The PDK used here is IHP SG13G2 with a modified .lib file: the timing, capacitance and power values were changed, while the .lef, .gds and wire RC files are unchanged. All results below are for the modified .lib, and differ from what the original PDK gives.

$ cat src/rtl/sampler_pkg.sv
// sampler_pkg: shared widths and record types for the lease-sampler reuse table.
//   SAMPLER_TAG_BW  - identity comparator width (fixed at 20)
//   SAMPLER_TIME_BW - widest supported timestamp/interval
//   DROP_BW         - width of the saturating drop counter
//   entry_t         - one table slot {valid, tag, stamp}
//   result_t        - one retired-entry report {interval, tag, expired}
package sampler_pkg;

  localparam int unsigned SAMPLER_TAG_BW  = 20;
  localparam int unsigned SAMPLER_TIME_BW = 32;
  localparam int unsigned DROP_BW         = 16;

  // "stamp" is the sample time; "time" is a reserved word.
  typedef struct packed {
    logic                       valid;
    logic [SAMPLER_TAG_BW-1:0]  tag;
    logic [SAMPLER_TIME_BW-1:0] stamp;
  } entry_t;

  typedef struct packed {
    logic [SAMPLER_TIME_BW-1:0] interval;
    logic [SAMPLER_TAG_BW-1:0]  tag;
    logic                       expired;
  } result_t;

endpackage

$ cat src/rtl/sampler_tag_match_bank.sv
// sampler_tag_match_bank: N_ENTRIES identity comparators gated by entry valid.
//   entry_valid  - per-slot valid bits
//   entry_tag    - per-slot stored tags
//   ref_tag      - incoming reference tag
//   match_onehot - lowest-index matching slot, one-hot (all zero on miss)
//   hit          - any slot matched
module sampler_tag_match_bank
  import sampler_pkg::*;
#(
  parameter int unsigned N_ENTRIES = 8,
  parameter int unsigned TAG_BW    = SAMPLER_TAG_BW
) (
  input  logic [N_ENTRIES-1:0] entry_valid,
  input  logic [TAG_BW-1:0]    entry_tag [N_ENTRIES],
  input  logic [TAG_BW-1:0]    ref_tag,
  output logic [N_ENTRIES-1:0] match_onehot,
  output logic                 hit
);

  logic [N_ENTRIES-1:0] raw_match;

  always_comb begin
    raw_match = '0;
    for (int unsigned i = 0; i < N_ENTRIES; i++) begin
      raw_match[i] = entry_valid[i] && (entry_tag[i] == ref_tag);
    end
  end

  // Isolate the lowest set bit so duplicate matches still yield one slot.
  assign match_onehot = raw_match & (~raw_match + N_ENTRIES'(1));
  assign hit          = |raw_match;

endmodule

$ cat src/rtl/sampler_reuse_table.sv
// sampler_reuse_table: tracks sampled tags and reports their reuse intervals.
//   clock_i/reset_i  - rising-edge clock, synchronous active-high reset
//   req_i, req_tag_i - reference valid and tag; sample_i loads the tag
//   ready_o          - reference accepted this cycle when high with req_i
//   rui_valid_o, rui_o, rui_tag_o, rui_expired_o - one-deep result slot,
//                      held until rui_ready_i
//   drop_count_o     - saturating count of entries replaced before reuse
//   occupancy_o      - number of valid entries
// Optional build macro SAMPLER_EXPIRY_EN: retire entries whose age reaches
// EXPIRY_LIMIT as expired results; otherwise EXPIRY_LIMIT is ignored.
module sampler_reuse_table
  import sampler_pkg::*;
#(
  parameter int unsigned N_ENTRIES    = 8,
  parameter int unsigned TAG_BW       = SAMPLER_TAG_BW,
  parameter int unsigned TIME_BW      = SAMPLER_TIME_BW,
  parameter int unsigned EXPIRY_LIMIT = 2**20
) (
  input  logic                           clock_i,
  input  logic                           reset_i,
  input  logic                           req_i,
  input  logic [TAG_BW-1:0]              req_tag_i,
  input  logic                           sample_i,
  output logic                           ready_o,
  output logic                           rui_valid_o,
  output logic [TIME_BW-1:0]             rui_o,
  output logic [TAG_BW-1:0]              rui_tag_o,
  output logic                           rui_expired_o,
  input  logic                           rui_ready_i,
  output logic [DROP_BW-1:0]             drop_count_o,
  output logic [$clog2(N_ENTRIES):0]     occupancy_o
);

  localparam int unsigned IDX_BW = $clog2(N_ENTRIES);
  localparam int unsigned OCC_BW = IDX_BW + 1;

  entry_t               entries [N_ENTRIES];
  result_t              result_q;
  logic                 rui_valid_q;
  logic [TIME_BW-1:0]   time_now;
  logic [IDX_BW-1:0]    victim_ptr;
  logic [DROP_BW-1:0]   drop_count;

  logic [N_ENTRIES-1:0] entry_valid;
  logic [TAG_BW-1:0]    entry_tag [N_ENTRIES];
  logic [N_ENTRIES-1:0] match_onehot;
  logic                 hit;
  logic                 accept;
  logic [IDX_BW-1:0]    match_idx;
  logic [IDX_BW-1:0]    free_idx;
  logic                 any_free;
  logic [IDX_BW-1:0]    insert_idx;
  logic [TIME_BW-1:0]   hit_interval;
  logic [OCC_BW-1:0]    occ;
  logic                 exp_fire;
  logic [IDX_BW-1:0]    exp_idx;
  logic [TIME_BW-1:0]   exp_age;

  always_comb begin
    for (int unsigned i = 0; i < N_ENTRIES; i++) begin
      entry_valid[i] = entries[i].valid;
      entry_tag[i]   = entries[i].tag;
    end
  end

  sampler_tag_match_bank #(
    .N_ENTRIES (N_ENTRIES),
    .TAG_BW    (TAG_BW)
  ) u_match_bank (
    .entry_valid  (entry_valid),
    .entry_tag    (entry_tag),
    .ref_tag      (req_tag_i),
    .match_onehot (match_onehot),
    .hit          (hit)
  );

  assign ready_o = !rui_valid_q || rui_ready_i;
  assign accept  = req_i && ready_o;

  always_comb begin
    match_idx = '0;
    for (int unsigned i = 0; i < N_ENTRIES; i++) begin
      if (match_onehot[i]) match_idx = match_idx | IDX_BW'(i);
    end
  end

  // Scan downward so the last assignment is the lowest free slot.
  always_comb begin
    any_free = 1'b0;
    free_idx = '0;
    for (int unsigned i = N_ENTRIES; i > 0; i--) begin
      if (!entry_valid[i-1]) begin
        any_free = 1'b1;
        free_idx = IDX_BW'(i-1);
      end
    end
  end

  always_comb begin
    if (hit)           insert_idx = match_idx;
    else if (any_free) insert_idx = free_idx;
    else               insert_idx = victim_ptr;
  end

  assign hit_interval = time_now - entries[match_idx].stamp[TIME_BW-1:0];

  always_comb begin
    occ = '0;
    for (int unsigned i = 0; i < N_ENTRIES; i++) begin
      occ = occ + OCC_BW'(entry_valid[i]);
    end
  end

`ifdef SAMPLER_EXPIRY_EN
  logic               exp_found;
  logic [TIME_BW-1:0] age;

  always_comb begin
    exp_found = 1'b0;
    exp_idx   = '0;
    exp_age   = '0;
    age       = '0;
    for (int unsigned i = N_ENTRIES; i > 0; i--) begin
      age = time_now - entries[i-1].stamp[TIME_BW-1:0];
      if (entries[i-1].valid && (64'(age) >= 64'(EXPIRY_LIMIT))) begin
        exp_found = 1'b1;
        exp_idx   = IDX_BW'(i-1);
        exp_age   = age;
      end
    end
  end

  // A hit owns the result slot; an expiry waits for a cycle without one.
  assign exp_fire = exp_found && ready_o && !(accept && hit);
`else
  logic unused_expiry_limit;
  assign unused_expiry_limit = (EXPIRY_LIMIT == 0);
  assign exp_fire = 1'b0;
  assign exp_idx  = '0;
  assign exp_age  = '0;
`endif

  always_ff @(posedge clock_i) begin
    if (reset_i) begin
      for (int unsigned i = 0; i < N_ENTRIES; i++) entries[i] <= '0;
      result_q    <= '0;
      rui_valid_q <= 1'b0;
      time_now    <= '0;
      victim_ptr  <= '0;
      drop_count  <= '0;
    end else begin
      if (rui_valid_q && rui_ready_i) rui_valid_q <= 1'b0;

      if (exp_fire) begin
        entries[exp_idx].valid <= 1'b0;
        result_q <= '{interval: SAMPLER_TIME_BW'(exp_age),
                      tag:      entries[exp_idx].tag,
                      expired:  1'b1};
        rui_valid_q <= 1'b1;
      end

      if (accept) begin
        time_now <= time_now + 1'b1;
        if (hit) begin
          result_q <= '{interval: SAMPLER_TIME_BW'(hit_interval),
                        tag:      req_tag_i,
                        expired:  1'b0};
          rui_valid_q <= 1'b1;
        end
        if (sample_i) begin
          entries[insert_idx] <= '{valid: 1'b1,
                                   tag:   req_tag_i,
                                   stamp: SAMPLER_TIME_BW'(time_now)};
          if (!hit && !any_free) begin
            victim_ptr <= victim_ptr + 1'b1;
            if (drop_count != '1) drop_count <= drop_count + 1'b1;
          end
        end else if (hit) begin
          entries[match_idx].valid <= 1'b0;
        end
      end
    end
  end

  assign rui_valid_o   = rui_valid_q;
  assign rui_o         = result_q.interval[TIME_BW-1:0];
  assign rui_tag_o     = result_q.tag;
  assign rui_expired_o = result_q.expired;
  assign drop_count_o  = drop_count;
  assign occupancy_o   = occ;

endmodule

$ cat config.mk
export PLATFORM = ihp-sg13g2
export DESIGN_NAME = sampler_reuse_table
export DESIGN_NICKNAME = d
export VERILOG_FILES = /design/src/rtl/sampler_pkg.sv /design/src/rtl/sampler_tag_match_bank.sv /design/src/rtl/sampler_reuse_table.sv
export SDC_FILE = /design/constraint.sdc
export NUM_CORES = 1
export LEC_CHECK = 0
export BUFFER_PORTS_ARGS = -buffer_cell sg13g2_buf_2
export CAP_MARGIN = 20
export CORE_ASPECT_RATIO = 1.2
export CORE_UTILIZATION = 49
export CTS_BUF_LIST = sg13g2_buf_4
export DETAILED_ROUTE_END_ITERATION = 16
export LIB_FILES = /design/modified/sg13g2_stdcell_typ_1p20V_25C.lib
export PLACE_DENSITY_LB_ADDON = 0.15
export SLEW_MARGIN = 10
export SYNTH_ARGS = -nofsm -noshare
export SYNTH_HDL_FRONTEND = slang
export SYNTH_HIERARCHICAL = 1
export SYNTH_SLANG_ARGS = --single-unit
export TNS_END_PERCENT = 10
$ cat constraint.sdc
create_clock -name clock_i -period 3.08 [get_ports clock_i]
set_input_delay 0.616 -clock clock_i [delete_from_list [all_inputs] [get_ports clock_i]]
set_output_delay 0.616 -clock clock_i [all_outputs]
set_load 0.005 [all_outputs]
$ cat ihp-sg13g2_excerpts/config.mk
# Some lines of ihp-sg13g2/config.mk
# The design's config.mk overrides what is set with ?=.
export DONT_USE_CELLS += \
sg13g2_lgcp_1 \
sg13g2_sighold \
sg13g2_slgcp_1 \
sg13g2_dfrbp_2
export CORE_MARGIN ?= 17.5
export PLACE_DENSITY ?= 0.65
export MIN_ROUTING_LAYER    ?= Metal2
export MAX_ROUTING_LAYER    ?= Metal5
$ cat ihp-sg13g2_excerpts/tech.lef
# Some lines of ihp-sg13g2/lef/sg13g2_tech.lef
LAYER Metal2
  TYPE ROUTING ;
  DIRECTION VERTICAL ;
  PITCH 0.48 ;
  WIDTH 0.20 ;
END Metal2
LAYER Metal3
  TYPE ROUTING ;
  DIRECTION HORIZONTAL ;
  PITCH 0.42 ;
  WIDTH 0.20 ;
END Metal3
LAYER Metal4
  TYPE ROUTING ;
  DIRECTION VERTICAL ;
  PITCH 0.48 ;
  WIDTH 0.20 ;
END Metal4
LAYER Metal5
  TYPE ROUTING ;
  DIRECTION HORIZONTAL ;
  PITCH 0.42 ;
  WIDTH 0.20 ;
END Metal5
# Some lines of ihp-sg13g2/lef/sg13g2_stdcell.lef
SITE CoreSite
  CLASS CORE ;
  SIZE 0.48 BY 3.78 ;
END CoreSite
$ cat ihp-sg13g2_excerpts/setRC.tcl
# Some lines of ihp-sg13g2/setRC.tcl
# Resistance in kohm and capacitance in pF, per um of wire. Final timing uses extracted values instead.
set_layer_rc -layer Metal2 -resistance 2.53519E-03 -capacitance 1.69121E-04
set_layer_rc -layer Metal3 -resistance 1.54329E-03 -capacitance 1.82832E-04
set_layer_rc -layer Metal4 -resistance 6.31424E-04 -capacitance 1.66454E-04
set_layer_rc -layer Metal5 -resistance 6.84051E-04 -capacitance 8.57431E-05
set_wire_rc -signal -resistance 2.07259E-03 -capacitance 1.73072E-04
set_wire_rc -clock -resistance 2.48603E-03 -capacitance 1.44812E-04
$ cat ihp-sg13g2_excerpts/modified/cells.lib
/* modified .lib (not the original values) */
/* Excerpt of the modified library that the flow read. Cells: for some kinds of gate, the type with
   the most total area after synthesis of run 1. Some cells of the worst setup path after synthesis
   of run 1 are included. Delay tables are given for some arcs of that path, cut to the rows and
   columns near its slews and loads. Where several tables fit an arc's edges, the slowest sets its
   delay; tables that set no delay on this path are left out. Further tables are examples, with
   their first few index points only. Other cells, attributes and tables are omitted. */
/* /design/modified/sg13g2_stdcell_typ_1p20V_25C.lib (modified) */
library (sg13g2_stdcell_typ_1p20V_25C) {
  delay_model : table_lookup;
  capacitive_load_unit (1,pf);
  leakage_power_unit : "1pW";
  time_unit : "1ns";
  voltage_unit : "1V";
  nom_voltage : 1.2;
  power_lut_template (POWER_7x7ds1) {
    variable_1 : input_transition_time;
    variable_2 : total_output_net_capacitance;
  }
  lu_table_template (TIMING_DELAY_7x7ds1) {
    variable_1 : input_net_transition;
    variable_2 : total_output_net_capacitance;
  }
  power_lut_template (passive_POWER_7x1ds1) {
    variable_1 : input_transition_time;
  }
  cell (sg13g2_a21o_1) {
    area : 12.7008;
    pin (X) {
      direction : "output";
      function : "((A1*A2)+B1)";
      timing () {
        related_pin : "B1";
        timing_sense : positive_unate;
        timing_type : combinational;
        when : "(A1 * !A2)";
        cell_rise (TIMING_DELAY_7x7ds1) {
          index_1 ("0.0966, 0.174");
          index_2 ("0.001, 0.0234");
          values ( \
            "0.0721673, 0.128482", \
            "0.089806, 0.148057" \
          );
        }
      }
    }
    pin (A1) {
      direction : "input";
      capacitance : 0.0025817;
    }
    pin (A2) {
      direction : "input";
      capacitance : 0.00266697;
    }
    pin (B1) {
      direction : "input";
      capacitance : 0.00250005;
    }
  }
  cell (sg13g2_a21oi_1) {
    area : 9.072;
    cell_leakage_power : 148.82;
    pin (Y) {
      direction : "output";
      function : "!((A1*A2)+B1)";
    }
    pin (A1) {
      direction : "input";
      capacitance : 0.00286322;
    }
    pin (A2) {
      direction : "input";
      capacitance : 0.00289702;
    }
    pin (B1) {
      direction : "input";
      capacitance : 0.00273438;
    }
  }
  cell (sg13g2_and2_1) {
    area : 9.072;
    cell_leakage_power : 100.455;
    pin (X) {
      direction : "output";
      function : "(A*B)";
      timing () {
        related_pin : "A";
        timing_sense : positive_unate;
        timing_type : combinational;
        cell_rise (TIMING_DELAY_7x7ds1) {
          index_1 ("0.0186, 0.0966, 0.174");
          index_2 ("0.001, 0.0234, 0.039");
          values ( \
            "0.0338117, 0.0688918, 0.0911804", \
            "0.0502285, 0.085805, 0.108055", \
            "0.0610016, 0.0969995, 0.119364" \
          );
        }
      }
    }
    pin (A) {
      direction : "input";
      capacitance : 0.00233916;
    }
    pin (B) {
      direction : "input";
      capacitance : 0.00233323;
    }
  }
  cell (sg13g2_buf_1) {
    area : 7.2576;
    cell_leakage_power : 100.388;
    pin (X) {
      direction : "output";
      function : "A";
    }
    pin (A) {
      direction : "input";
      capacitance : 0.00233129;
    }
  }
  cell (sg13g2_buf_4) {
    area : 14.5152;
    pin (X) {
      direction : "output";
      function : "A";
      timing () {
        related_pin : "A";
        timing_sense : positive_unate;
        timing_type : combinational;
        cell_rise (TIMING_DELAY_7x7ds1) {
          index_1 ("0.0966, 0.174");
          index_2 ("0.001, 0.0936");
          values ( \
            "0.0585322, 0.0984641", \
            "0.0738759, 0.115094" \
          );
        }
      }
    }
    pin (A) {
      direction : "input";
      capacitance : 0.00381321;
    }
  }
  cell (sg13g2_dfrbpq_1) {
    area : 48.9888;
    cell_leakage_power : 357.361;
    pin (Q) {
      direction : "output";
      function : "IQ";
      timing () {
        related_pin : "CLK";
        timing_sense : non_unate;
        timing_type : rising_edge;
        cell_rise (TIMING_DELAY_7x7ds1) {
          index_1 ("0.0186, 0.0966, 0.174");
          index_2 ("0.001, 0.0234, 0.039");
          values ( \
            "0.142244, 0.201616, 0.241034", \
            "0.176434, 0.236329, 0.275852", \
            "0.199792, 0.259578, 0.299091" \
          );
        }
      }
    }
    pin (CLK) {
      direction : "input";
      capacitance : 0.00271429;
      internal_power () {
        rise_power (passive_POWER_7x1ds1) {
          index_1 ("0.0186, 0.0966, 0.174");
          values ( \
            "0.0114887, 0.0110869, 0.0111144" \
          );
        }
      }
    }
    pin (D) {
      direction : "input";
      capacitance : 0.00139123;
    }
    pin (RESET_B) {
      direction : "input";
      capacitance : 0.00498493;
    }
    ff (IQ,IQN) {
      clear : "RESET_B'";
      clocked_on : "CLK";
      next_state : "D";
    }
  }
  cell (sg13g2_inv_1) {
    area : 5.4432;
    cell_leakage_power : 73.7137;
    pin (Y) {
      direction : "output";
      function : "!(A)";
      timing () {
        related_pin : "A";
        timing_sense : negative_unate;
        timing_type : combinational;
        cell_rise (TIMING_DELAY_7x7ds1) {
          index_1 ("0.0186, 0.0966, 0.174");
          index_2 ("0.001, 0.0234, 0.039");
          values ( \
            "0.0148066, 0.0611258, 0.0922586", \
            "0.02868, 0.0917129, 0.124086", \
            "0.0356107, 0.115942, 0.152091" \
          );
        }
      }
    }
    pin (A) {
      direction : "input";
      capacitance : 0.00212191;
    }
  }
  cell (sg13g2_mux2_1) {
    area : 18.144;
    pin (X) {
      direction : "output";
      function : "(!S*A0)+(S*A1)";
      timing () {
        related_pin : "S";
        timing_sense : negative_unate;
        timing_type : combinational;
        when : "(A0 * !A1)";
        cell_fall (TIMING_DELAY_7x7ds1) {
          index_1 ("0.0186, 0.0966");
          index_2 ("0.001, 0.0234, 0.039");
          values ( \
            "0.105341, 0.15556, 0.183016", \
            "0.130714, 0.180878, 0.208427" \
          );
        }
      }
    }
    pin (A0) {
      direction : "input";
      capacitance : 0.00244688;
    }
    pin (A1) {
      direction : "input";
      capacitance : 0.00253846;
    }
    pin (S) {
      direction : "input";
      capacitance : 0.00444427;
    }
  }
  cell (sg13g2_mux4_1) {
    area : 38.1024;
    cell_leakage_power : 506.823;
    pin (X) {
      direction : "output";
      function : "(A0*(!S0*!S1))+(A1*(S0*!S1))+(A2*(!S0*S1))+(A3*(S0*S1))";
    }
    pin (A0) {
      direction : "input";
      capacitance : 0.00244851;
    }
    pin (A1) {
      direction : "input";
      capacitance : 0.00242857;
    }
    pin (A2) {
      direction : "input";
      capacitance : 0.00244732;
    }
    pin (A3) {
      direction : "input";
      capacitance : 0.00250167;
    }
    pin (S0) {
      direction : "input";
      capacitance : 0.00725893;
    }
    pin (S1) {
      direction : "input";
      capacitance : 0.00441588;
    }
  }
  cell (sg13g2_nand3_1) {
    area : 9.072;
    cell_leakage_power : 55.7983;
    pin (Y) {
      direction : "output";
      function : "!(A*B*C)";
      internal_power () {
        related_pin : "C";
        rise_power (POWER_7x7ds1) {
          index_1 ("0.0186, 0.0966");
          index_2 ("0.001, 0.0234, 0.039");
          values ( \
            "0.00295703, 0.00297202, 0.00292221", \
            "0.00269009, 0.00283787, 0.00283058" \
          );
        }
      }
    }
    pin (A) {
      direction : "input";
      capacitance : 0.00293737;
    }
    pin (B) {
      direction : "input";
      capacitance : 0.00306968;
    }
    pin (C) {
      direction : "input";
      capacitance : 0.00303875;
    }
  }
  cell (sg13g2_nand4_1) {
    area : 10.8864;
    pin (Y) {
      direction : "output";
      function : "!(A*B*C*D)";
      timing () {
        related_pin : "B";
        timing_sense : negative_unate;
        timing_type : combinational;
        cell_fall (TIMING_DELAY_7x7ds1) {
          index_1 ("0.0186, 0.0966");
          index_2 ("0.001, 0.0234");
          values ( \
            "0.0420217, 0.147027", \
            "0.0572917, 0.165923" \
          );
        }
      }
    }
    pin (A) {
      direction : "input";
      capacitance : 0.00292845;
    }
    pin (B) {
      direction : "input";
      capacitance : 0.00307055;
    }
    pin (C) {
      direction : "input";
      capacitance : 0.00308965;
    }
    pin (D) {
      direction : "input";
      capacitance : 0.00305933;
    }
  }
  cell (sg13g2_nor2_1) {
    area : 7.2576;
    cell_leakage_power : 112.776;
    pin (Y) {
      direction : "output";
      function : "!(A+B)";
    }
    pin (A) {
      direction : "input";
      capacitance : 0.00261498;
    }
    pin (B) {
      direction : "input";
      capacitance : 0.00251039;
    }
  }
  cell (sg13g2_nor4_2) {
    area : 21.7728;
    pin (Y) {
      direction : "output";
      function : "!(A+B+C+D)";
      timing () {
        related_pin : "A";
        timing_sense : negative_unate;
        timing_type : combinational;
        cell_rise (TIMING_DELAY_7x7ds1) {
          index_1 ("0.0186, 0.0966");
          index_2 ("0.001, 0.0468");
          values ( \
            "0.083403, 0.289585", \
            "0.102495, 0.30909" \
          );
        }
      }
    }
    pin (A) {
      direction : "input";
      capacitance : 0.00495264;
    }
    pin (B) {
      direction : "input";
      capacitance : 0.00491676;
    }
    pin (C) {
      direction : "input";
      capacitance : 0.00487797;
    }
    pin (D) {
      direction : "input";
      capacitance : 0.00475921;
    }
  }
  cell (sg13g2_o21ai_1) {
    area : 9.072;
    cell_leakage_power : 93.7136;
    pin (Y) {
      direction : "output";
      function : "!((A1+A2)*B1)";
      timing () {
        related_pin : "A2";
        timing_sense : negative_unate;
        timing_type : combinational;
        cell_rise (TIMING_DELAY_7x7ds1) {
          index_1 ("0.0186, 0.0966");
          index_2 ("0.001, 0.0234");
          values ( \
            "0.0409387, 0.151455", \
            "0.0615282, 0.176394" \
          );
        }
      }
      internal_power () {
        related_pin : "B1";
        rise_power (POWER_7x7ds1) {
          index_1 ("0.0186, 0.0966");
          index_2 ("0.001, 0.0234");
          values ( \
            "0.00157079, 0.00204713", \
            "0.00142854, 0.00182821" \
          );
        }
      }
    }
    pin (A1) {
      direction : "input";
      capacitance : 0.00306811;
    }
    pin (A2) {
      direction : "input";
      capacitance : 0.00303995;
    }
    pin (B1) {
      direction : "input";
      capacitance : 0.00292076;
    }
  }
  cell (sg13g2_or4_1) {
    area : 14.5152;
    cell_leakage_power : 84.3941;
    pin (X) {
      direction : "output";
      function : "(A+B+C+D)";
      timing () {
        related_pin : "A";
        timing_sense : positive_unate;
        timing_type : combinational;
        cell_rise (TIMING_DELAY_7x7ds1) {
          index_1 ("0.0966, 0.174");
          index_2 ("0.001, 0.0234");
          values ( \
            "0.0719095, 0.117077", \
            "0.0912594, 0.137229" \
          );
        }
      }
    }
    pin (A) {
      direction : "input";
      capacitance : 0.00279488;
    }
    pin (B) {
      direction : "input";
      capacitance : 0.00269692;
    }
    pin (C) {
      direction : "input";
      capacitance : 0.00266154;
    }
    pin (D) {
      direction : "input";
      capacitance : 0.00257287;
    }
  }
  cell (sg13g2_tiehi) {
    area : 7.2576;
    cell_leakage_power : 75.4859;
    pin (L_HI) {
      direction : "output";
      function : "1";
    }
  }
  cell (sg13g2_xnor2_1) {
    area : 14.5152;
    cell_leakage_power : 134.389;
    pin (Y) {
      direction : "output";
      function : "!(A^B)";
      timing () {
        related_pin : "A";
        timing_sense : positive_unate;
        timing_type : combinational;
        when : "B";
        cell_rise (TIMING_DELAY_7x7ds1) {
          index_1 ("0.0186, 0.0966");
          index_2 ("0.001, 0.0234");
          values ( \
            "0.0612568, 0.118359", \
            "0.0872844, 0.145213" \
          );
        }
      }
    }
    pin (A) {
      direction : "input";
      capacitance : 0.00427256;
    }
    pin (B) {
      direction : "input";
      capacitance : 0.00386712;
    }
  }
}
(results with the modified .lib)
## The excerpt's cells in the synthesized netlist of run 1

Cells by type:

| cell type | number | area of all instances (um^2) |
|---|---|---|
| dfrbpq_1 | 528 | 25866.1 |
| nand3_1 | 463 | 4200.3 |
| o21ai_1 | 460 | 4173.1 |
| xnor2_1 | 200 | 2903.0 |
| mux4_1 | 63 | 2400.5 |
| buf_1 | 267 | 1937.8 |
| mux2_1 | 66 | 1197.5 |
| nor2_1 | 119 | 863.7 |
| inv_1 | 112 | 609.6 |
| a21oi_1 | 67 | 607.8 |
| nand4_1 | 48 | 522.5 |
| and2_1 | 28 | 254.0 |
| buf_4 | 12 | 174.2 |
| nor4_2 | 8 | 174.2 |
| a21o_1 | 9 | 114.3 |
| or4_1 | 7 | 101.6 |
| tiehi | 1 | 7.3 |
| types not in the excerpt (23) | 490 | 5210.1 |
| total | 2948 | 51317.6 |

## Slew, load and delay along the worst setup path after synthesis of run 1

Ideal clock, no wire load.

| start of the path | value |
|---|---|
| path kind | input -> register |
| arrival at the input port | 0.6160 ns |

Arcs:

| cell type | timing arc | edges | input slew (ns) | load (pF) | cell delay (ns) | output arrival (ns) |
|---|---|---|---|---|---|---|
| buf_8 | A to X | rise to rise | 0.0000 | 0.0341 | 0.0311 | 0.6471 |
| xnor2_1 | A to Y | rise to rise | 0.0154 | 0.0032 | 0.0657 | 0.7128 |
| nand4_1 | D to Y | rise to fall | 0.0500 | 0.0026 | 0.0626 | 0.7754 |
| nor4_1 | A to Y | fall to rise | 0.0423 | 0.0032 | 0.1121 | 0.8875 |
| nand4_1 | B to Y | rise to fall | 0.0884 | 0.0085 | 0.0918 | 0.9793 |
| nor3_1 | B to Y | fall to rise | 0.0789 | 0.0130 | 0.1494 | 1.1287 |
| or4_1 | A to X | rise to rise | 0.1511 | 0.0090 | 0.1018 | 1.2305 |
| buf_8 | A to X | rise to rise | 0.0339 | 0.0614 | 0.0452 | 1.2758 |
| buf_16 | A to X | rise to rise | 0.0230 | 0.0960 | 0.0400 | 1.3158 |
| buf_16 | A to X | rise to rise | 0.0196 | 0.0574 | 0.0352 | 1.3509 |
| mux2_1 | S to X | rise to fall | 0.0146 | 0.0025 | 0.1073 | 1.4583 |
| mux4_1 | A3 to X | fall to fall | 0.0255 | 0.0036 | 0.1398 | 1.5981 |
| buf_4 | A to X | fall to fall | 0.0308 | 0.0184 | 0.0418 | 1.6398 |
| o21ai_1 | A2 to Y | fall to rise | 0.0153 | 0.0029 | 0.0494 | 1.6893 |
| a221oi_1 | A2 to Y | rise to fall | 0.0473 | 0.0046 | 0.0695 | 1.7588 |
| nor4_2 | D to Y | fall to rise | 0.0631 | 0.0106 | 0.1009 | 1.8597 |
| a21o_1 | B1 to X | rise to rise | 0.1147 | 0.0030 | 0.0813 | 1.9410 |
| nand4_1 | A to Y | rise to fall | 0.0242 | 0.0057 | 0.0569 | 1.9978 |
| a221oi_1 | A2 to Y | fall to rise | 0.0601 | 0.0040 | 0.1339 | 2.1317 |
| buf_4 | A to X | rise to rise | 0.0996 | 0.0189 | 0.0668 | 2.1986 |
| nor3_1 | A to Y | rise to fall | 0.0204 | 0.0050 | 0.0283 | 2.2269 |
| nor4_2 | A to Y | fall to rise | 0.0359 | 0.0039 | 0.1006 | 2.3275 |
| xnor2_1 | B to Y | rise to rise | 0.0721 | 0.0029 | 0.0807 | 2.4082 |
| a21oi_1 | A2 to Y | rise to fall | 0.0531 | 0.0014 | 0.0483 | 2.4565 |

| at the end point | value |
|---|---|
| data arrival time | 2.4565 ns |
| required time | 2.9689 ns |
| path slack | 0.5124 ns |

(results with the modified .lib)
==> results of run 1 <==
## stage by stage
step	util [%]	total power, mW	instance area, µm²	worst slack, ns
global placement	53.66	10.23	55600	-0.08913
CTS	55.60	14.12	57600	0.1852
global route	55.60	14.48	57600	0.002241
detailed placement	53.66	10.24	55600	-0.09245
floorplan	-	10.12	55140	0.5124
finish	55.60	14.13	57600	0.09359
## cell families after synthesis
logic type,count (synthesis),synth area share [%]
compound gates,577,10.53
buf+inv,461,7.488
simple gates,982,16.91
xor+xnor,268,7.580
mux,130,7.050
flops,528,50.40
other cells,2,0.02829
## area by class of cell
type,instances,area share [%]
inverters,112,1.058
tie cells,529,6.665
clock inverters,56,0.6331
multi-input cells,1957,37.49
repair buffers,463,6.401
clock buffers,113,2.848
flip-flops and latches,528,44.91
## where the power goes
group	total (mW)	switching (mW)	internal [mW]
registers	9.72	0.0162	9.71
logic	0.465	0.322	0.142
clock network	3.94	1.72	2.22
## state kept, by name, indices dropped and copies added (netlist names)
name,count
rui_o,32
drop_count_o,16
time_now,32
rui_valid_o,1
victim_ptr,3
rui_tag_o,20
entries,424
## placed cells by master, fill, tap and decap left out, types with 6 or more instances in the layout
master	count
nand3_1	463
o21ai_1	460
inv_4	6
or4_1	7
inv_2	15
tiehi	528
buf_2	123
xor2_1	68
nor4_2	8
nor2b_1	20
a21o_1	9
buf_4	116
and2_1	28
nor2_1	119
a21oi_1	67
a22oi_1	23
nor3_1	29
or2_1	8
buf_1	332
dfrbpq_1	528
mux4_1	63
xnor2_1	200
nand2_1	195
nand4_1	48
nand2b_1	17
a221oi_1	15
nor4_1	21
inv_1	147
mux2_1	66
## routing by layer
| layer | GRT usage, % | share of wire, % | wire, µm |
|---|---|---|---|
| Metal5 | 0.01341 | 0.095 | 109 |
| Metal4 | 0.6953 | 5.1 | 5857 |
| Metal3 | 15.70 | 38 | 43220 |
| Metal2 | 30.95 | 57 | 65860 |
## worst register-to-register path, delay by kind of cell (launching register included)
kind | cells | stage delay [ns]
flip-flops | 1 | 0.21
multiplexers | 2 | 0.28
AND/OR/NAND/NOR | 13 | 1.39
buffers and inverters | 5 | 0.31
AO/OA/AOI/OAI | 2 | 0.20
XOR/XNOR | 2 | 0.18
## path summary, 6_finish.rpt
check	start	end	slack [ns]	cells after the start
worst max-delay path	req_tag_i[8]	rui_o[31]$_SDFFE_PP0P_	0.09	26
worst min-delay path	entries[4][30]$_SDFFCE_PN0P_	entries[4][30]$_SDFFCE_PN0P_	0.23	2
worst max register to register	entries[3][40]$_SDFFCE_PN0P_	rui_o[31]$_SDFFE_PP0P_	0.42	24
worst min register to register	entries[4][30]$_SDFFCE_PN0P_	entries[4][30]$_SDFFCE_PN0P_	0.23	2
==> impl_metrics.csv, run 1 <==
group,metric,value,unit
floorplan,nWellTaps,0,
placement,hpwl,91.28,mm
sta,final_max_slew_viol_count,0,
synth,yosys.area.top_type,"dfrbpq_1",
power_and_ir_drop,powerDensity,245.3,nW/µm²
critical_path,crit_type,"in -> reg",
clocking,cts-root-buf,"buf_4",
layout,drive_above_1_share,7.584,%
sta,max_freq,334.9,MHz
layout,syn_to_final_growth,12.24,%
critical_path,cp_top_family,"simple AND/OR/NAND/NOR gates",
sta,setup_violations,0,
clocking,post-cts-setup-buffers,0,
sta,fin_setup_tns,0,ns
floorplan,initial_utilization,49.53,%
synth,ys_types,40,
critical_path,cp_slowest_cell,"nor4_1",
layout,fin_nets,3722,
floorplan,core,103600,µm²
route,antenna_left,0,
synth,syn_area,51320,µm²
sta,worstMarginPinSlew,0.2889,ns
sta,finalCritPeriodShare,96.96,%
layout,nFillCells,5722,
sta,drv_fanout,1,
clocking,cts_hold_buf,0,
clocking,clk_latency,0.25,ns
placement,io_buffers,98,
grt,grt.total_usage,11.50,%
layout,regArea,25870,µm²
critical_path,cp.required,3.22,ns
sta,slew_headroom,88.48,%
synth,yosysMostFrequentCell,"dfrbpq_1",
sta,clock_skew,0.01407,ns
floorplan,die_h,389.5,µm
layout,antenna_cells,0,
outcome,status,"complete, but fails checks",
critical_path,worst_ep_arrival_time,3.12,ns
sta,min_period,2.986,ns
clocking,cts.sinks,528,
synth,yosys.area.top_type_share,50.40,%
clocking,cts.repair.resized,0,
synth,ys.flop_type,"dfrbpq_1",
critical_path,critPathMaxStageDelay,0.21,ns
route,vias,23660,
critical_path,cp_max_fo,8,
route,wl_per_cell,30.61,µm
sta,final-hold-violation-count,0,
placement,place.gp.congestion,0.5084,
clocking,cts_tree,"done",
floorplan,rows,93,
layout,fin_cells,3758,
grt,grt_max_degree,17,
job,max-cap-violations,0,
critical_path,critPathBufInv,7,
synth,ys_top_cells_by_area,"dfrbpq_1, nand3_1, o21ai_1",
layout,multi_input_area,21600,µm²
clocking,cts_buffers,106,
outcome,failed_checks,"fanout limit",
grt,globalRoute.totalOverflow,0,
critical_path,cp_common_cell,"nand4_1",
synth,synth_area_per_cell,17.41,µm²
synth,ys_top_cells_by_count,"dfrbpq_1, nand3_1, o21ai_1, buf_1, xnor2_1",
power_and_ir_drop,power.leakage,3728,nW
synth,syn_inst,2948,
route,firstDrtPassIters,5,
floorplan,die-area,128700,µm²
route,viasPerCell,6.295,
synth,ys_warn_count,4,
sta,rsz0062_at_grt,"false",
power_and_ir_drop,ir_drop,4.291,mV
grt,grt_pass1_vias,23080,
clocking,ctsLongestPathBuffers,3,
floorplan,die_w,330.4,µm
sta,whs,0.2309,ns
critical_path,critPathCaptureType,"flop",
grt,grt_pass1_wl,171.6,mm
clocking,path_clk_slew,0.02,ns
critical_path,cp-start-kind,"input port",
placement,dp_cells,3589,
synth,synth-seq-cells,528,
synth,yosysSeqAreaShare,50.40,%
route,drc,0,
clocking,h-tree-depth,4,
route,postRouteWirelength,115.0,mm
grt,antenna_found_initial,1,
worst_hold_path,hp-class,"reg -> reg",
floorplan,io_pins,100,
route,drtIter0Drc,1683,
No activity file was read; power rests on OpenSTA's default activity.
==> run 2, diff against run 1 <==
==> constraint.sdc (replaced) <==
create_clock -name clock_i -period 3.08 [get_ports clock_i]
set_input_delay 0.154 -clock clock_i [delete_from_list [all_inputs] [get_ports clock_i]]
set_output_delay 0.154 -clock clock_i [all_outputs]
set_load 0.005 [all_outputs]
(results with the modified .lib)
==> impl_metrics.csv, run 2 (synthesis results as in run 1) <==
group,metric,value,unit
layout,regArea,25870,µm²
critical_path,crit_type,"in -> reg",
layout,antenna_cells,0,
layout,multi_input_area,21600,µm²
sta,max_freq,344.4,MHz
placement,io_buffers,98,
sta,slew_headroom,85.20,%
floorplan,initial_utilization,49.53,%
placement,dp_cells,3542,
critical_path,worst_ep_arrival_time,3.04,ns
layout,fin_nets,3690,
grt,grt_pass1_vias,22860,
critical_path,critPathCaptureType,"flop",
clocking,ctsLongestPathBuffers,3,
floorplan,core,103600,µm²
placement,place.gp.congestion,0.5188,
clocking,clk_latency,0.26,ns
layout,syn_to_final_growth,11.77,%
power_and_ir_drop,ir_drop,4.087,mV
floorplan,die-area,128700,µm²
sta,finalCritPeriodShare,94.28,%
clocking,cts.repair.resized,0,
grt,grt_pass1_wl,171.0,mm
floorplan,nWellTaps,0,
critical_path,regToRegStartpoint,"entries[6][46]$_SDFFCE_PN0P_",
route,firstDrtPassIters,5,
sta,clock_skew,0.01644,ns
sta,fin_setup_tns,0,ns
sta,worstMarginPinSlew,0.3712,ns
floorplan,die_h,389.5,µm
worst_hold_path,hp-class,"in -> reg",
layout,drive_above_1_share,6.842,%
job,max-cap-violations,0,
clocking,cts.sinks,528,
route,wl_per_cell,30.79,µm
sta,setup_violations,0,
sta,drv_fanout,1,
sta,rsz0062_at_grt,"false",
power_and_ir_drop,powerDensity,246.3,nW/µm²
layout,fin_cells,3727,
clocking,path_clk_slew,0.02,ns
sta,min_period,2.904,ns
clocking,cts-root-buf,"buf_4",
layout,nFillCells,5712,
floorplan,rows,93,
power_and_ir_drop,power.leakage,3744,nW
route,antenna_left,0,
clocking,h-tree-depth,4,
critical_path,cp_max_fo,7,
floorplan,io_pins,100,
critical_path,r2r_slack,0.22,ns
grt,antenna_found_initial,1,
placement,hpwl,90.51,mm
grt,grt.total_usage,11.45,%
route,drtIter0Drc,1592,
critical_path,regToRegEndpoint,"rui_o[14]$_SDFFE_PP0P_",
floorplan,die_w,330.4,µm
layout,largest_reg_flops,424,
layout,final_cell_mix,"dfrbpq_1, tiehi, nand3_1",
sta,final-hold-violation-count,0,
route,viasPerCell,6.302,
critical_path,rr_worst_depth,20,
critical_path,cp.required,3.22,ns
route,postRouteWirelength,114.8,mm
critical_path,cp-start-kind,"input port",
critical_path,critPathLaunch,"req_tag_i[18]",
layout,regMostFlops,"entries",
outcome,status,"complete, but fails checks",
route,drc,0,
grt,globalRoute.totalOverflow,0,
sta,final_max_slew_viol_count,0,
route,vias,23490,
critical_path,cp-endpoint,"rui_o[14]$_SDFFE_PP0P_",
clocking,cts_tree,"done",
grt,grt_max_degree,17,
clocking,cts_buffers,107,
outcome,failed_checks,"fanout limit",
==> run 2: metrics by stage <==
step / hold slack (ns) / setup WS, ns / power (mW) / util, % / area (µm²)
global route: 0.001927 / 0.001557 / 14.47 / 55.36 / 57360
CTS: 0.002219 / 0.2252 / 14.10 / 55.14 / 57130
detailed placement: 0.2256 / 0.09317 / 10.23 / 53.22 / 55140
finish: 0.05842 / 0.1763 / 14.13 / 55.36 / 57360
floorplan: 0.2161 / 0.9744 / 10.12 / - / 55140
global placement: 0.2235 / 0.1845 / 10.23 / 53.22 / 55140
==> run 2: routing by layer <==
layer | routed length, µm | share of wire, % | GRT usage (%) | vias to the layer above
Metal1 | - | - | - | 11620
Metal2 | 63190 | 55 | 30.06 | 11090
Metal3 | 44490 | 39 | 16.27 | 775
Metal4 | 7003 | 6.1 | 0.6985 | 10
Metal5 | 77 | 0.067 | 0 | -
==> run 2: how the worst min path moves through the flow <==
stage / startpoint / endpoint / slack (ns) / depth (start not counted)
2_1_floorplan: entries[0][0]$_SDFFCE_PN0P_ / entries[0][0]$_SDFFCE_PN0P_ / 0.22 / 2
3_3_place_gp: entries[1][22]$_SDFFCE_PN0P_ / entries[1][22]$_SDFFCE_PN0P_ / 0.22 / 2
3_5_place_dp: entries[2][5]$_SDFFCE_PN0P_ / entries[2][5]$_SDFFCE_PN0P_ / 0.23 / 2
4_1_cts: req_tag_i[4] / rui_tag_o[4]$_SDFFE_PP0P_ / 0.002 / 3
5_1_grt: req_tag_i[5] / rui_tag_o[5]$_SDFFE_PP0P_ / 0.002 / 3
6_report: req_tag_i[5] / rui_tag_o[5]$_SDFFE_PP0P_ / 0.06 / 3
==> run 2: worst max-delay path, stage by stage <==
cell and delay [ns]:
dlygate4sd3_1 0.18, buf_2 0.05, buf_1 0.09, xnor2_1 0.10, nand4_1 0.11, nor4_1 0.22, nand4_1 0.14, nor3_1 0.20
or4_1 0.22, buf_1 0.09, buf_1 0.12, mux4_1 0.12, mux2_1 0.15, a21oi_2 0.09, o21ai_1 0.07, a22oi_1 0.16
nand3b_1 0.07, nand4_1 0.13, a21o_1 0.17, a221oi_1 0.14, nor4_2 0.06, xor2_1 0.10, a21oi_1 0.08
==> run 2: what timing repair did <==
action	CTS	global route
hold buffers	0	14
setup buffers	0	0
hold endpoints to repair	0	14
==> run 2: layout make-up <==
| cell class | count | area share (%) |
|---|---|---|
| flip-flops and latches | 528 | 45.10 |
| multi-input cells | 1957 | 37.65 |
| tie cells | 529 | 6.693 |
| repair buffers | 430 | 6.036 |
| clock buffers | 113 | 2.860 |
| inverters | 112 | 1.063 |
| clock inverters | 58 | 0.6042 |
==> run 2: power breakdown <==
group          total (mW)  internal [mW]  switching, mW
logic               0.474          0.152          0.321
clock network        3.93           2.21           1.72
registers            9.72           9.71         0.0159
==> run 3, diff against run 2 <==
HOLD_SLACK_MARGIN = 0.06   (was unset)
(results with the modified .lib)
==> impl_metrics.csv, run 3 (synthesis results as in run 1) <==
group,metric,value,unit
sta,setup_violations,0,
floorplan,core,103600,µm²
worst_hold_path,worstHoldEndpoint,"rui_tag_o[2]$_SDFFE_PP0P_",
critical_path,cp_max_fo,8,
critical_path,regToRegStartpoint,"entries[6][46]$_SDFFCE_PN0P_",
route,postRouteWirelength,114.7,mm
clocking,cts-root-buf,"buf_4",
grt,antenna_found_initial,1,
route,vias,23590,
placement,hpwl,90.51,mm
critical_path,critPathCaptureType,"flop",
critical_path,cp-start-kind,"input port",
clocking,cts_buffers,107,
route,wl_per_cell,30.75,µm
layout,drive_above_1_share,6.861,%
critical_path,critPathMaxStageDelay,0.23,ns
route,antenna_left,0,
layout,antenna_cells,0,
grt,busiest_layer,"Metal2",
critical_path,cp_slowest_cell,"nor4_1",
layout,fin_cells,3731,
worst_hold_path,hp-class,"in -> reg",
floorplan,initial_utilization,49.53,%
sta,setup_slack,0.1648,ns
sta,final-hold-violation-count,0,
floorplan,die_w,330.4,µm
sta,whs,0.1310,ns
sta,finalCritPeriodShare,94.65,%
layout,final_cell_mix,"dfrbpq_1, tiehi, nand3_1",
route,drtIter0Drc,1705,
critical_path,r2r_slack,0.22,ns
grt,globalRoute.totalOverflow,0,
critical_path,cp_common_cell,"nand4_1",
sta,rsz0062_at_grt,"false",
power_and_ir_drop,power,14.14,mW
clocking,ctsLongestPathBuffers,3,
critical_path,critPathLaunch,"req_tag_i[6]",
sta,clock_skew,0.01656,ns
clocking,cts.sinks,528,
route,firstDrtPassIters,5,
grt,grt_max_degree,17,
layout,syn_to_final_growth,11.90,%
outcome,failed_checks,"fanout limit",
grt,grt_pass1_wl,171.4,mm
sta,fin_setup_tns,0,ns
power_and_ir_drop,power.leakage,3741,nW
grt,grt.total_usage,11.47,%
worst_hold_path,hold_depth,4,
critical_path,worst_ep_arrival_time,3.05,ns
layout,regMostFlops,"entries",
sta,drv_fanout,1,
clocking,clk_latency,0.26,ns
floorplan,nWellTaps,0,
layout,largest_reg_flops,424,
power_and_ir_drop,ir_drop,4.081,mV
sta,final_max_slew_viol_count,0,
placement,io_buffers,98,
placement,pre_cts_slack,0.09317,ns
clocking,path_clk_slew,0.02,ns
critical_path,regToRegEndpoint,"rui_o[14]$_SDFFE_PP0P_",
critical_path,rr_worst_depth,21,
sta,slew_headroom,84.71,%
floorplan,io_pins,100,
grt,gr-usage-metal2,30.12,%
job,max-cap-violations,0,
sta,max_freq,343.0,MHz
outcome,status,"complete, but fails checks",
clocking,h-tree-depth,4,
grt,grt_pass1_vias,22930,
power_and_ir_drop,powerDensity,246.2,nW/µm²
sta,worstMarginPinSlew,0.3834,ns
critical_path,crit_type,"in -> reg",
sta,min_period,2.915,ns
route,drc,0,
route,viasPerCell,6.321,
floorplan,die_h,389.5,µm
critical_path,cp.required,3.22,ns
grt,grt_use_metal3,16.29,%
layout,nFillCells,5702,
layout,fin_nets,3694,
clocking,post-cts-setup-buffers,0,
worst_hold_path,min_from,"req_tag_i[2]",
placement,dp_cells,3542,
clocking,cts_tree,"done",
grt,gr-usage-metal4,0.6985,%
placement,place.gp.congestion,0.5188,
floorplan,die-area,128700,µm²
floorplan,rows,93,
critical_path,path_cells,"dlygate4sd3_1 > buf_2 > buf_1 > xnor2_1 > nand4_1 > nor4_1 > nand4_1 > nor3_1 > or4_1 > buf_8 > buf_2 > buf_1 > mux2_1 > mux4_1 > nand2b_1 > nand3_1 > a22oi_1 > nand3b_1 > nand4_1 > a21o_1 > a221oi_1 > nor4_2 > xor2_1 > a21oi_1",
-- run 3: cell types whose count changed in the layout (fill, tap and decap cells not counted), sizes merged --
cell	previous run	this run
dlygate4sd3	14	18
-- run 3: worst max-delay path: cells and delay by family --
kind	cells	cell delay (ns)
multiplexers	2	0.33
AND/OR/NAND/NOR	10	1.20
AO/OA/AOI/OAI	4	0.54
XOR/XNOR	2	0.21
buffers and inverters	6	0.61
-- run 3: worst max path at each step --
stage                             end  depth (start not counted)  slack, ns
3_3_place_gp   rui_o[31]$_SDFFE_PP0P_                         23       0.18
3_5_place_dp   rui_o[14]$_SDFFE_PP0P_                         22       0.09
6_report       rui_o[14]$_SDFFE_PP0P_                         24       0.16
4_1_cts        rui_o[14]$_SDFFE_PP0P_                         23       0.20
5_1_grt        rui_o[14]$_SDFFE_PP0P_                         25       0.01
2_1_floorplan  rui_o[31]$_SDFFE_PP0P_                         24       0.97
-- run 3: layout make-up --
cell class | count | area (µm²) | area share [%]
Tie cell | 529 | 3839 | 6.686
Timing Repair Buffer | 434 | 3527 | 6.142
Inverter | 112 | 609.6 | 1.062
Clock buffer | 113 | 1640 | 2.856
Clock inverter | 58 | 346.6 | 0.6035
Multi-Input combinational cell | 1957 | 21600 | 37.61
Sequential cell | 528 | 25870 | 45.04
-- run 3: repair_timing --
action,4_1_cts,5_1_grt
hold endpoints to repair,17,1
hold buffers,17,1
setup endpoints to repair,0,1
resized for setup,0,1
-- run 3: power breakdown --
group	internal [mW]	switching, mW
clock	2.21	1.72
sequential	9.71	0.0162
combinational	0.157	0.323
total	12.1	2.06
-- run 3: metal layers --
| metal | share of wire [%] | wire length, µm |
|---|---|---|
| Metal2 | 56 | 64020 |
| Metal3 | 39 | 44530 |
| Metal4 | 5.4 | 6143 |
| Metal5 | 0.045 | 52 |
-- run 3: metrics by stage --
stage | area, µm² | utilization, %
6_report | 57430 | 55.43
5_1_grt | 57430 | 55.43
4_1_cts | 57410 | 55.41
3_5_place_dp | 55140 | 53.22
3_3_place_gp | 55140 | 53.22
2_1_floorplan | 55140 | -
